**src/rtl/seq_shifter_if.sv**
```systemverilog
// Request/response bundle for seq_shifter: operation request in, status and result out.
interface seq_shifter_if #(
  parameter int WIDTH = 8,
  parameter int AMT_W = 8
);
  logic             i_start;
  logic [1:0]       i_mode;
  logic [WIDTH-1:0] i_data1;
  logic [AMT_W-1:0] i_data2;
  logic             o_busy;
  logic             o_done;
  logic [WIDTH-1:0] o_output;

  modport master (
    output i_start, i_mode, i_data1, i_data2,
    input  o_busy, o_done, o_output
  );

  modport slave (
    input  i_start, i_mode, i_data1, i_data2,
    output o_busy, o_done, o_output
  );
endinterface

```
**src/rtl/seq_shifter.sv**
```systemverilog
// Multi-cycle shifter: moves the operand up to STEP bit positions per clock
// for SLL/SRL/SRA/ROR and publishes the result with a one-cycle DONE pulse.
module seq_shifter #(
  parameter int WIDTH = 8,
  parameter int STEP  = 1,
  parameter int AMT_W = 8
) (
  input  logic          i_clk,
  input  logic          i_rst_n,
  seq_shifter_if.slave  bus
);

  localparam int LW = $clog2(WIDTH);
  localparam int CW = LW + 1;
  localparam int XW = (AMT_W > CW) ? AMT_W : CW;

  localparam logic [1:0] MODE_SLL = 2'b00;
  localparam logic [1:0] MODE_SRL = 2'b01;
  localparam logic [1:0] MODE_SRA = 2'b10;
  localparam logic [1:0] MODE_ROR = 2'b11;

  typedef enum logic [1:0] {
    IDLE = 2'd0,
    RUN  = 2'd1,
    FIN  = 2'd2
  } state_t;

  state_t           r_state;
  state_t           w_next;
  logic             w_accept;
  logic             w_busy;
  logic             w_done;
  logic [1:0]       r_mode;
  logic [CW-1:0]    r_cnt;
  logic [WIDTH-1:0] r_work;
  logic [WIDTH-1:0] r_result;
  logic [XW-1:0]    w_amtX;
  logic [CW-1:0]    w_effAmt;
  logic [CW-1:0]    w_step;
  logic [CW-1:0]    w_rorBack;
  logic [WIDTH-1:0] w_shifted;

  always_ff @(posedge i_clk or negedge i_rst_n) begin
    if (!i_rst_n) begin
      r_state <= IDLE;
    end else begin
      r_state <= w_next;
    end
  end

  // A new request is taken in IDLE and also in FIN, so a held START chains operations.
  always_comb begin
    w_next   = r_state;
    w_accept = 1'b0;
    w_busy   = 1'b0;
    w_done   = 1'b0;
    case (r_state)
      IDLE: begin
        if (bus.i_start) begin
          w_accept = 1'b1;
          w_next   = RUN;
        end
      end
      RUN: begin
        w_busy = 1'b1;
        if (r_cnt == '0) begin
          w_next = FIN;
        end
      end
      FIN: begin
        w_done = 1'b1;
        if (bus.i_start) begin
          w_accept = 1'b1;
          w_next   = RUN;
        end else begin
          w_next = IDLE;
        end
      end
      default: w_next = IDLE;
    endcase
  end

  // Rotates wrap modulo WIDTH; plain shifts saturate at WIDTH since anything beyond is all fill.
  always_comb begin
    w_amtX = XW'(bus.i_data2);
    if (bus.i_mode == MODE_ROR) begin
      w_effAmt = CW'(w_amtX & XW'(WIDTH - 1));
    end else if (w_amtX >= XW'(WIDTH)) begin
      w_effAmt = CW'(WIDTH);
    end else begin
      w_effAmt = CW'(w_amtX);
    end

    w_step    = (r_cnt > CW'(STEP)) ? CW'(STEP) : r_cnt;
    w_rorBack = CW'(WIDTH) - w_step;

    case (r_mode)
      MODE_SLL: w_shifted = r_work << w_step;
      MODE_SRL: w_shifted = r_work >> w_step;
      MODE_SRA: w_shifted = $unsigned($signed(r_work) >>> w_step);
      MODE_ROR: w_shifted = (r_work >> w_step) | (r_work << w_rorBack);
      default:  w_shifted = r_work;
    endcase
  end

  always_ff @(posedge i_clk or negedge i_rst_n) begin
    if (!i_rst_n) begin
      r_mode   <= MODE_SLL;
      r_cnt    <= '0;
      r_work   <= '0;
      r_result <= '0;
    end else if (w_accept) begin
      r_mode <= bus.i_mode;
      r_cnt  <= w_effAmt;
      r_work <= bus.i_data1;
    end else if (r_state == RUN) begin
      if (r_cnt != '0) begin
        r_work <= w_shifted;
        r_cnt  <= r_cnt - w_step;
      end else begin
        r_result <= r_work;
      end
    end
  end

  assign bus.o_busy   = w_busy;
  assign bus.o_done   = w_done;
  assign bus.o_output = r_result;

endmodule

```
**src/flat_wrapper.sv**
```systemverilog
// flat-port wrapper written by rule: the top's interface ports become plain ports
module seq_shifter_flat 
#(
  parameter int WIDTH = 8,
  parameter int STEP  = 1,
  parameter int AMT_W = 8
)
  (i_clk, i_rst_n, bus_i_start, bus_i_mode, bus_i_data1, bus_i_data2, bus_o_busy, bus_o_done, bus_o_output);
  seq_shifter_if #(.WIDTH(WIDTH), .AMT_W(AMT_W)) bus_i ();
  input  logic i_clk;
  input  logic i_rst_n;
  input wire logic [$bits(bus_i.i_start)-1:0] bus_i_start;
  input wire logic [$bits(bus_i.i_mode)-1:0] bus_i_mode;
  input wire logic [$bits(bus_i.i_data1)-1:0] bus_i_data1;
  input wire logic [$bits(bus_i.i_data2)-1:0] bus_i_data2;
  output wire logic [$bits(bus_i.o_busy)-1:0] bus_o_busy;
  output wire logic [$bits(bus_i.o_done)-1:0] bus_o_done;
  output wire logic [$bits(bus_i.o_output)-1:0] bus_o_output;
  assign bus_i.i_start = bus_i_start;
  assign bus_i.i_mode = bus_i_mode;
  assign bus_i.i_data1 = bus_i_data1;
  assign bus_i.i_data2 = bus_i_data2;
  assign bus_o_busy = bus_i.o_busy;
  assign bus_o_done = bus_i.o_done;
  assign bus_o_output = bus_i.o_output;
  seq_shifter #(.WIDTH(WIDTH), .STEP(STEP), .AMT_W(AMT_W)) u_core (.i_clk(i_clk), .i_rst_n(i_rst_n), .bus(bus_i));
endmodule
```
**config.mk**
```make
export PLATFORM = asap7
export DESIGN_NAME = seq_shifter_flat
export DESIGN_NICKNAME = d
export VERILOG_FILES = /design/src/rtl/seq_shifter_if.sv /design/src/rtl/seq_shifter.sv /design/src/flat_wrapper.sv
export SDC_FILE = /design/constraint.sdc
export NUM_CORES = 1
export LEC_CHECK = 0
export BUFFER_PORTS_ARGS = -buffer_cell BUFx2_ASAP7_75t_R
export CORE_MARGIN = 3
export CORE_UTILIZATION = 50
export CORNER = TC
export CTS_CLUSTER_DIAMETER = 25
export DETAILED_ROUTE_END_ITERATION = 7
export PLACE_DENSITY = 0.82
export SLEW_MARGIN = 20
export SYNTH_ARGS = -nofsm -noshare
export SYNTH_HDL_FRONTEND = slang
export SYNTH_SLANG_ARGS = --single-unit
```
**constraint.sdc**
```tcl
# times in ps, capacitances in fF
create_clock -name i_clk -period 390 [get_ports i_clk]
set_clock_uncertainty 15 [all_clocks]
set_input_delay 58.5 -clock i_clk [delete_from_list [all_inputs] [get_ports i_clk]]
set_output_delay 58.5 -clock i_clk [all_outputs]
set_load 5 [all_outputs]
```
==> results of run 1 <==
==> per-layer routing <==
layer  vias up  GRT usage [%]  routed length [um]
M3          89           6.55                 190
M5           0           2.14                  41
M1         513              -                   -
M6           0              0                   0
M4          25           1.49                  37
M7           -              0                   0
M2         727           6.44                 136
==> path summary, 6_finish.rpt <==
path | from | end
worst min register to register | u_core.r_work[1] | u_core.bus.o_output[1]
worst max-delay path | u_core.r_state[0] | bus_o_busy
worst min-delay path | bus_i_data1[3] | u_core.r_work[3]
worst max register to register | u_core.r_cnt[0] | u_core.bus.o_output[1]
max in group asynchronous | i_rst_n | u_core.r_mode[0]
min in group asynchronous | i_rst_n | u_core.bus.o_output[4]
==> through the flow <==
step / area [sq um] / instances / power, W / util, %
2_1_floorplan: 19.9 / 152 / 0.000389 / -
3_3_place_gp: 22.7 / 218 / 0.000418 / 65.7
3_5_place_dp: 22.7 / 218 / 0.000421 / 65.7
4_1_cts: 23.0 / 222 / 0.000452 / 66.5
5_1_grt: 23.1 / 223 / 0.000468 / 66.7
6_report: 23.1 / 223 / 0.000449 / 66.7
==> layout by cell type, fill, tap and decap left out, drive strengths merged <==
cell	instances
AND4	1
OR3	5
INV	23
XNOR2	2
NAND2	16
AND2	4
OR2	1
NOR2	2
NOR3	1
DFFASRHQN	24
OA211	6
OR5	1
NAND3	1
BUF	34
TIEHI	24
AO221	8
AO21	8
AND3	7
OA21	10
OAI21	1
AOI211	1
AOI21	1
==> cell type report <==
| type | count | area, sq um | area share, % |
|---|---|---|---|
| sequential | 24 | 9.10 | 39.4 |
| tie | 24 | 1.05 | 4.55 |
| clock inverter | 1 | 0.0729 | 0.316 |
| tap | 42 | 1.22 | 5.31 |
| multi-input combinational | 76 | 8.18 | 35.4 |
| clock buffer | 3 | 0.219 | 0.948 |
| inverter | 22 | 0.977 | 4.23 |
| timing repair buffer | 31 | 2.26 | 9.79 |
==> report_power, final <==
part | switching [W] | total (W) | internal (W) | leakage (nW)
registers | 0.0000364 | 0.000166 | 0.000129 | 4.25
clock network | 0.0000225 | 0.0000316 | 0.00000910 | 0.281
logic | 0.000126 | 0.000252 | 0.000126 | 9.24
total | 0.000185 | 0.000449 | 0.000264 | 13.8
==> kinds of logic (layout without fill, tap and decap cells) <==
family / after synthesis / after routing
AO/OA/AOI/OAI: 35 / 35
XOR/XNOR: 2 / 2
buffers and inverters: 28 / 57
flip-flops: 24 / 24
other: 1 / 24
AND/OR/NAND/NOR: 39 / 39
==> state kept, by name, indices dropped and copies added (netlist names) <==
| register | cells |
|---|---|
| u_core.bus.o_output | 8 |
| u_core.r_work | 8 |
| u_core.r_cnt | 4 |
| u_core.r_mode | 2 |
| u_core.r_state | 2 |
==> worst register-to-register path: cells and delay by family (launching register included) <==
family / cells / stage delay (ps)
compound gates: 1 / 45
flops: 1 / 79
simple gates: 2 / 147
==> key figures, run 1 <==
Status
  • Outcome: completed

Clocking
  • Number of H-tree levels: 1
  • CTS resizes: 0
  • Setup repair bufs after CTS: 0
  • Cts bufs inserted: 3
  • Clock insertion delay at the later pin of the skew report: 50 ps
  • Root buf cell: BUFx2_ASAP7_75t_R
  • Clock Sinks: 24
  • Hold buffer count at CTS: 0
  • Buffers from clock root to sink, at most: 2
  • CTS tree: built
  • Reg clk slew, reported paths: 43 ps

Critical path
  • Number of cells on the worst reg-to-reg path: 3
  • Crit path capture type: output pin
  • Reg2reg setup slack: 89 ps
  • CP required: 317 ps
  • Crit path buf inv count: 2
  • Classification of the worst setup path: register to output pin
  • Kind of cell adding the most delay to the critical path: flip-flops
  • CP max stage delay: 102 ps
  • Instance count on the critical path: 3
  • Crit-path cells: INVx1 > AND2x2 > BUFx2
  • Crit start category: register
  • Max FO, Critical Path: 9
  • Arrival time of data at the critical path endpoint: 230 ps
  • Critical-path top delay cell: DFFASRHQNx1_ASAP7_75t_R

Routing
  • Violation count after the first detailed-routing iteration: 34
  • DRC: 0
  • Number of iterations in the first detailed-routing pass: 4
  • Vias: 1354
  • Via-to-Cell Ratio: 6.07
  • Final ANT Viol Nets: 0
  • Routed wire length per instance: 1.82 um
  • Final wirelength: 406 um

Synth
  • FFs w/ async S/R, synth: 100%
  • Gate Count Post-Synth: 129
  • Leading post-synthesis cells by instance count: 24 x DFFASRHQNx1_ASAP7_75t_R, 21 x INVx1_ASAP7_75t_R, 16 x NAND2x1_ASAP7_75t_R
  • Yosys synthesis warning count: 1
  • Parity-gate share of the synthesized area counting xor and xnor cells: 1.70%
  • Area fraction in compound gates after synthesis: 21.6%
  • Commonest register cell after synthesis: DFFASRHQNx1_ASAP7_75t_R
  • Share of the synthesized area in the top cell type: 48.2%
  • Count of state elements after synthesis: 24
  • Simple-gate portion of the synthesized area: 20.0%
  • Most frequently used cell type in the post-synthesis netlist: DFFASRHQNx1_ASAP7_75t_R
  • Post-synthesis instance area: 18.9 sq um
  • Avg Synthesized Cell Area: 0.146 sq um
  • Post-synthesis adder-cell area fraction: 0%
  • Combinational family with the most area after synthesis: compound AO/OA/AOI/OAI gates
  • Distinct cell type count of the synthesized netlist: 27
  • Cell types with the largest area share after synthesis: DFFASRHQNx1_ASAP7_75t_R 48%, NAND2x1_ASAP7_75t_R 7.4%, OA21x2_ASAP7_75t_R 5.4%, AO221x2_ASAP7_75t_R 5.1%, INVx1_ASAP7_75t_R 4.9%
  • Leading area contributor after synthesis: DFFASRHQNx1_ASAP7_75t_R
  • Seq/Total Area, Yosys: 48.2%

Floorplan
  • Starting density of the core: 54.5%
  • Row count: 21
  • Y dimension of the die: 12.1 um
  • Width of the chip: 12.1 um
  • Number of I/O pins: 31
  • Die area: 147 sq um
  • Core Footprint: 34.6 sq um

Placement
  • Buffers on Ports: 30
  • Weighted congestion reported at the end of routability-driven placement: 0.470
  • Half-perimeter wire length after detailed placement: 329 um
  • Post-Place Worst Slack: 97.2 ps

STA
  • RSZ-0062 raised after global routing: no
  • Post-route clock period utilization: 77.9%
  • Max_slew headroom: 55.8%
  • Worst-Margin Slew: 141 ps
  • Worst hold slack: 1.90 ps
  • Max Freq: 3.29 GHz
  • Setup TNS: 0 ps
  • Hold Vio Cnt, Final: 0
  • Final worst path period need: 304 ps
  • Final count of negative-setup-slack endpoints: 0
  • Count of pins over their slew limit: 0
  • Final Worst Setup Slack: 86.3 ps

Global routing
  • Global router's overall resource usage: 3.38%
  • Maximum number of pins on one net before global-route repair: 25
  • Wire length of the first global-routing pass: 647 um
  • Vias in the first global route: 1306
  • Overflow after GRT: 0

Finish
  • Layout Area Growth over Synthesis: 22.3%
  • Count of nets after finishing: 203
  • Antenna diode count: 0
  • Share of cells above drive strength 1: 37.0%
  • Count of filler cells inserted in the layout: 196

Power
  • Worst voltage drop across the vdd grid: 4.38 mV
  • Power density over cell area: 19500 mW/mm^2
  • Leakage component of the power: 13.8 nW

Min path
  • Hold-critical path depth: 3
  • Class of the tightest hold or removal check: primary input to register

Job
  • Max-cap violations: 0
Power figures use the tool's default switching activity.
==> run 2: changes to the inputs <==
Clock period 390 ps to 290 ps, I/O delays scaled along.
==> key figures, run 2 (synthesized netlist as in run 1, its figures left out) <==
Status
  • Outcome: completed

Clocking
  • Root buf cell: BUFx2_ASAP7_75t_R
  • CTS tree: built
  • Buffers from clock root to sink, at most: 2 (unchanged)
  • Reg clk slew, reported paths: 38 ps (-4 ps)
  • Clock insertion delay at the later pin of the skew report: 48 ps (-2 ps)
  • CTS resizes: 0 (unchanged)
  • Number of H-tree levels: 1 (unchanged)
  • Cts bufs inserted: 3 (unchanged)
  • Clock Sinks: 24 (unchanged)

Critical path
  • Arrival time of data at the critical path endpoint: 296 ps (+66 ps)
  • CP required: 311 ps (-5 ps)
  • Max FO, Critical Path: 11 (+2)
  • Reg2reg setup slack: 15 ps (-74 ps)
  • Critical-path top delay cell: DFFASRHQNx1_ASAP7_75t_R
  • CP max stage delay: 72 ps (-29 ps)
  • Crit-path cells: AND4x2 > NOR3x2 > AND3x1 > XNOR2x2 > AO21x1
  • Kind of cell adding the most delay to the critical path: simple AND/OR/NAND/NOR gates
  • Crit path capture type: register
  • Crit path buf inv count: 0 (-2)
  • Classification of the worst setup path: register to register
  • Crit start category: register

Global routing
  • Wire length of the first global-routing pass: 659 um (+1.9%)
  • Overflow after GRT: 0 (unchanged)
  • Maximum number of pins on one net before global-route repair: 25 (unchanged)
  • Global router's overall resource usage: 3.44% (+0.060 points)
  • Vias in the first global route: 1335 (+2.2%)

Routing
  • Final wirelength: 424 um (+4.4%)
  • Total routed wire length on the M2 layer: 131 um (-3.7%)
  • Vias: 1394 (+3.0%)
  • Final ANT Viol Nets: 0 (unchanged)
  • Routed wire length per instance: 1.80 um (-0.90%)
  • Violation count after the first detailed-routing iteration: 24 (-29%)
  • Via-to-Cell Ratio: 5.93 (-2.3%)
  • Number of iterations in the first detailed-routing pass: 3 (-1)
  • Amount of wire on M3 after detailed routing: 203 um (+6.8%)
  • DRC: 0 (unchanged)
  • Routed wl M4: 43 um (+16%)

STA
  • RSZ-0062 raised after global routing: no
  • Setup TNS: 0 ps (unchanged)
  • Max Freq: 3.64 GHz
  • Count of pins over their slew limit: 0 (unchanged)
  • Final worst path period need: 275 ps
  • Max_slew headroom: 68.0% (+12 points)
  • Worst-Margin Slew: 102 ps (-38.9 ps)
  • Post-route clock period utilization: 94.8%
  • Hold Vio Cnt, Final: 0 (unchanged)
  • Final count of negative-setup-slack endpoints: 0 (unchanged)

Floorplan
  • Die area: 147 sq um (unchanged)
  • Y dimension of the die: 12.1 um (unchanged)
  • Width of the chip: 12.1 um (unchanged)
  • Number of I/O pins: 31 (unchanged)
  • Starting density of the core: 54.5% (unchanged)
  • Core Footprint: 34.6 sq um (unchanged)
  • Row count: 21 (unchanged)

Min path
  • Class of the tightest hold or removal check: primary input to register

Power
  • Power density over cell area: 25900 mW/mm^2 (+33%)
  • Leakage component of the power: 15.0 nW (+9.2%)
  • Worst voltage drop across the vdd grid: 6.50 mV (+48%)

Placement
  • Weighted congestion reported at the end of routability-driven placement: 0.480 (+2.0%)
  • Half-perimeter wire length after detailed placement: 340 um (+3.2%)
  • Buffers on Ports: 30 (unchanged)

Job
  • Max-cap violations: 0 (unchanged)

Finish
  • Layout Area Growth over Synthesis: 27.6%
  • Count of nets after finishing: 216 (+6.4%)
  • Antenna diode count: 0 (unchanged)
  • Commonest cells after routing, fill and taps aside: 39 x BUFx2_ASAP7_75t_R, 24 x DFFASRHQNx1_ASAP7_75t_R, 24 x TIEHIx1_ASAP7_75t_R, 21 x INVx1_ASAP7_75t_R, 16 x NAND2x1_ASAP7_75t_R
  • Most common cell after layout, fill and taps aside: BUFx2_ASAP7_75t_R
  • Fraction of the core area covered by cells at the end of the flow: 69.6% (+2.9 points)
  • Share of cells above drive strength 1: 40.9% (+3.9 points)
## run 2: changes by cell type in the layout (fill, tap and decap cells not counted), sizes merged
cell / before / now
BUF: 34 / 47
INV: 23 / 22
## run 2: where the power goes
group	leakage, nW	switching, W	internal, W
Sequential	4.25	0.0000439	0.000174
Clock	0.205	0.0000279	0.0000109
Combinational	10.6	0.000181	0.000187
Total	15.0	0.000253	0.000372
## run 2: final timing paths
check | from | to | cells after the start
setup / recovery | u_core.r_cnt[1] | u_core.r_cnt[2] | 5
hold / removal | bus_i_data1[6] | u_core.r_work[6] | 2
setup reg to reg | u_core.r_cnt[1] | u_core.r_cnt[2] | 5
hold reg to reg | u_core.r_work[1] | u_core.bus.o_output[1] | 2
max in group asynchronous | i_rst_n | u_core.r_cnt[3] | 2
min in group asynchronous | i_rst_n | u_core.bus.o_output[4] | 2
## run 2: cell type report
type | instances | area [sq um]
Multi-Input combinational cell | 76 | 8.18
Inverter | 22 | 0.977
Timing Repair Buffer | 44 | 3.32
Tie cell | 24 | 1.05
Sequential cell | 24 | 9.10
Clock buffer | 3 | 0.219
Fill cell | 193 | 10.5
Tap cell | 42 | 1.22
## run 2: stage by stage
stage / setup WS [ps] / std cells / hold WS (ps) / cell area (sq um) / total power [W]
floorplan: 29.5 / 152 / 7.34 / 19.9 / 0.000524
global placement: 27.7 / 224 / 48.3 / 23.2 / 0.000575
detailed placement: 17.5 / 224 / 48.8 / 23.2 / 0.000582
CTS: 4.01 / 231 / 2.31 / 23.8 / 0.000620
global route: 10.3 / 235 / 0.244 / 24.1 / 0.000648
finish: 15.2 / 235 / 2.77 / 24.1 / 0.000625
## run 2: metal layers
| metal | GRT usage, % | part of all wire [%] | vias to the layer above |
|---|---|---|---|
| M7 | 0 | 0 | - |
| M6 | 0 | 0 | 0 |
| M5 | 2.20 | 11 | 0 |
| M4 | 1.76 | 10 | 27 |
| M3 | 6.87 | 48 | 75 |
| M2 | 6.09 | 31 | 754 |
| M1 | - | - | 538 |
## run 2: repair_timing
item / in CTS / in global routing
setup buffers: 0 / 2
hold buffers: 4 / 2
hold endpoints to repair: 27 / 2
endpoints found under the setup margin: 0 / 1
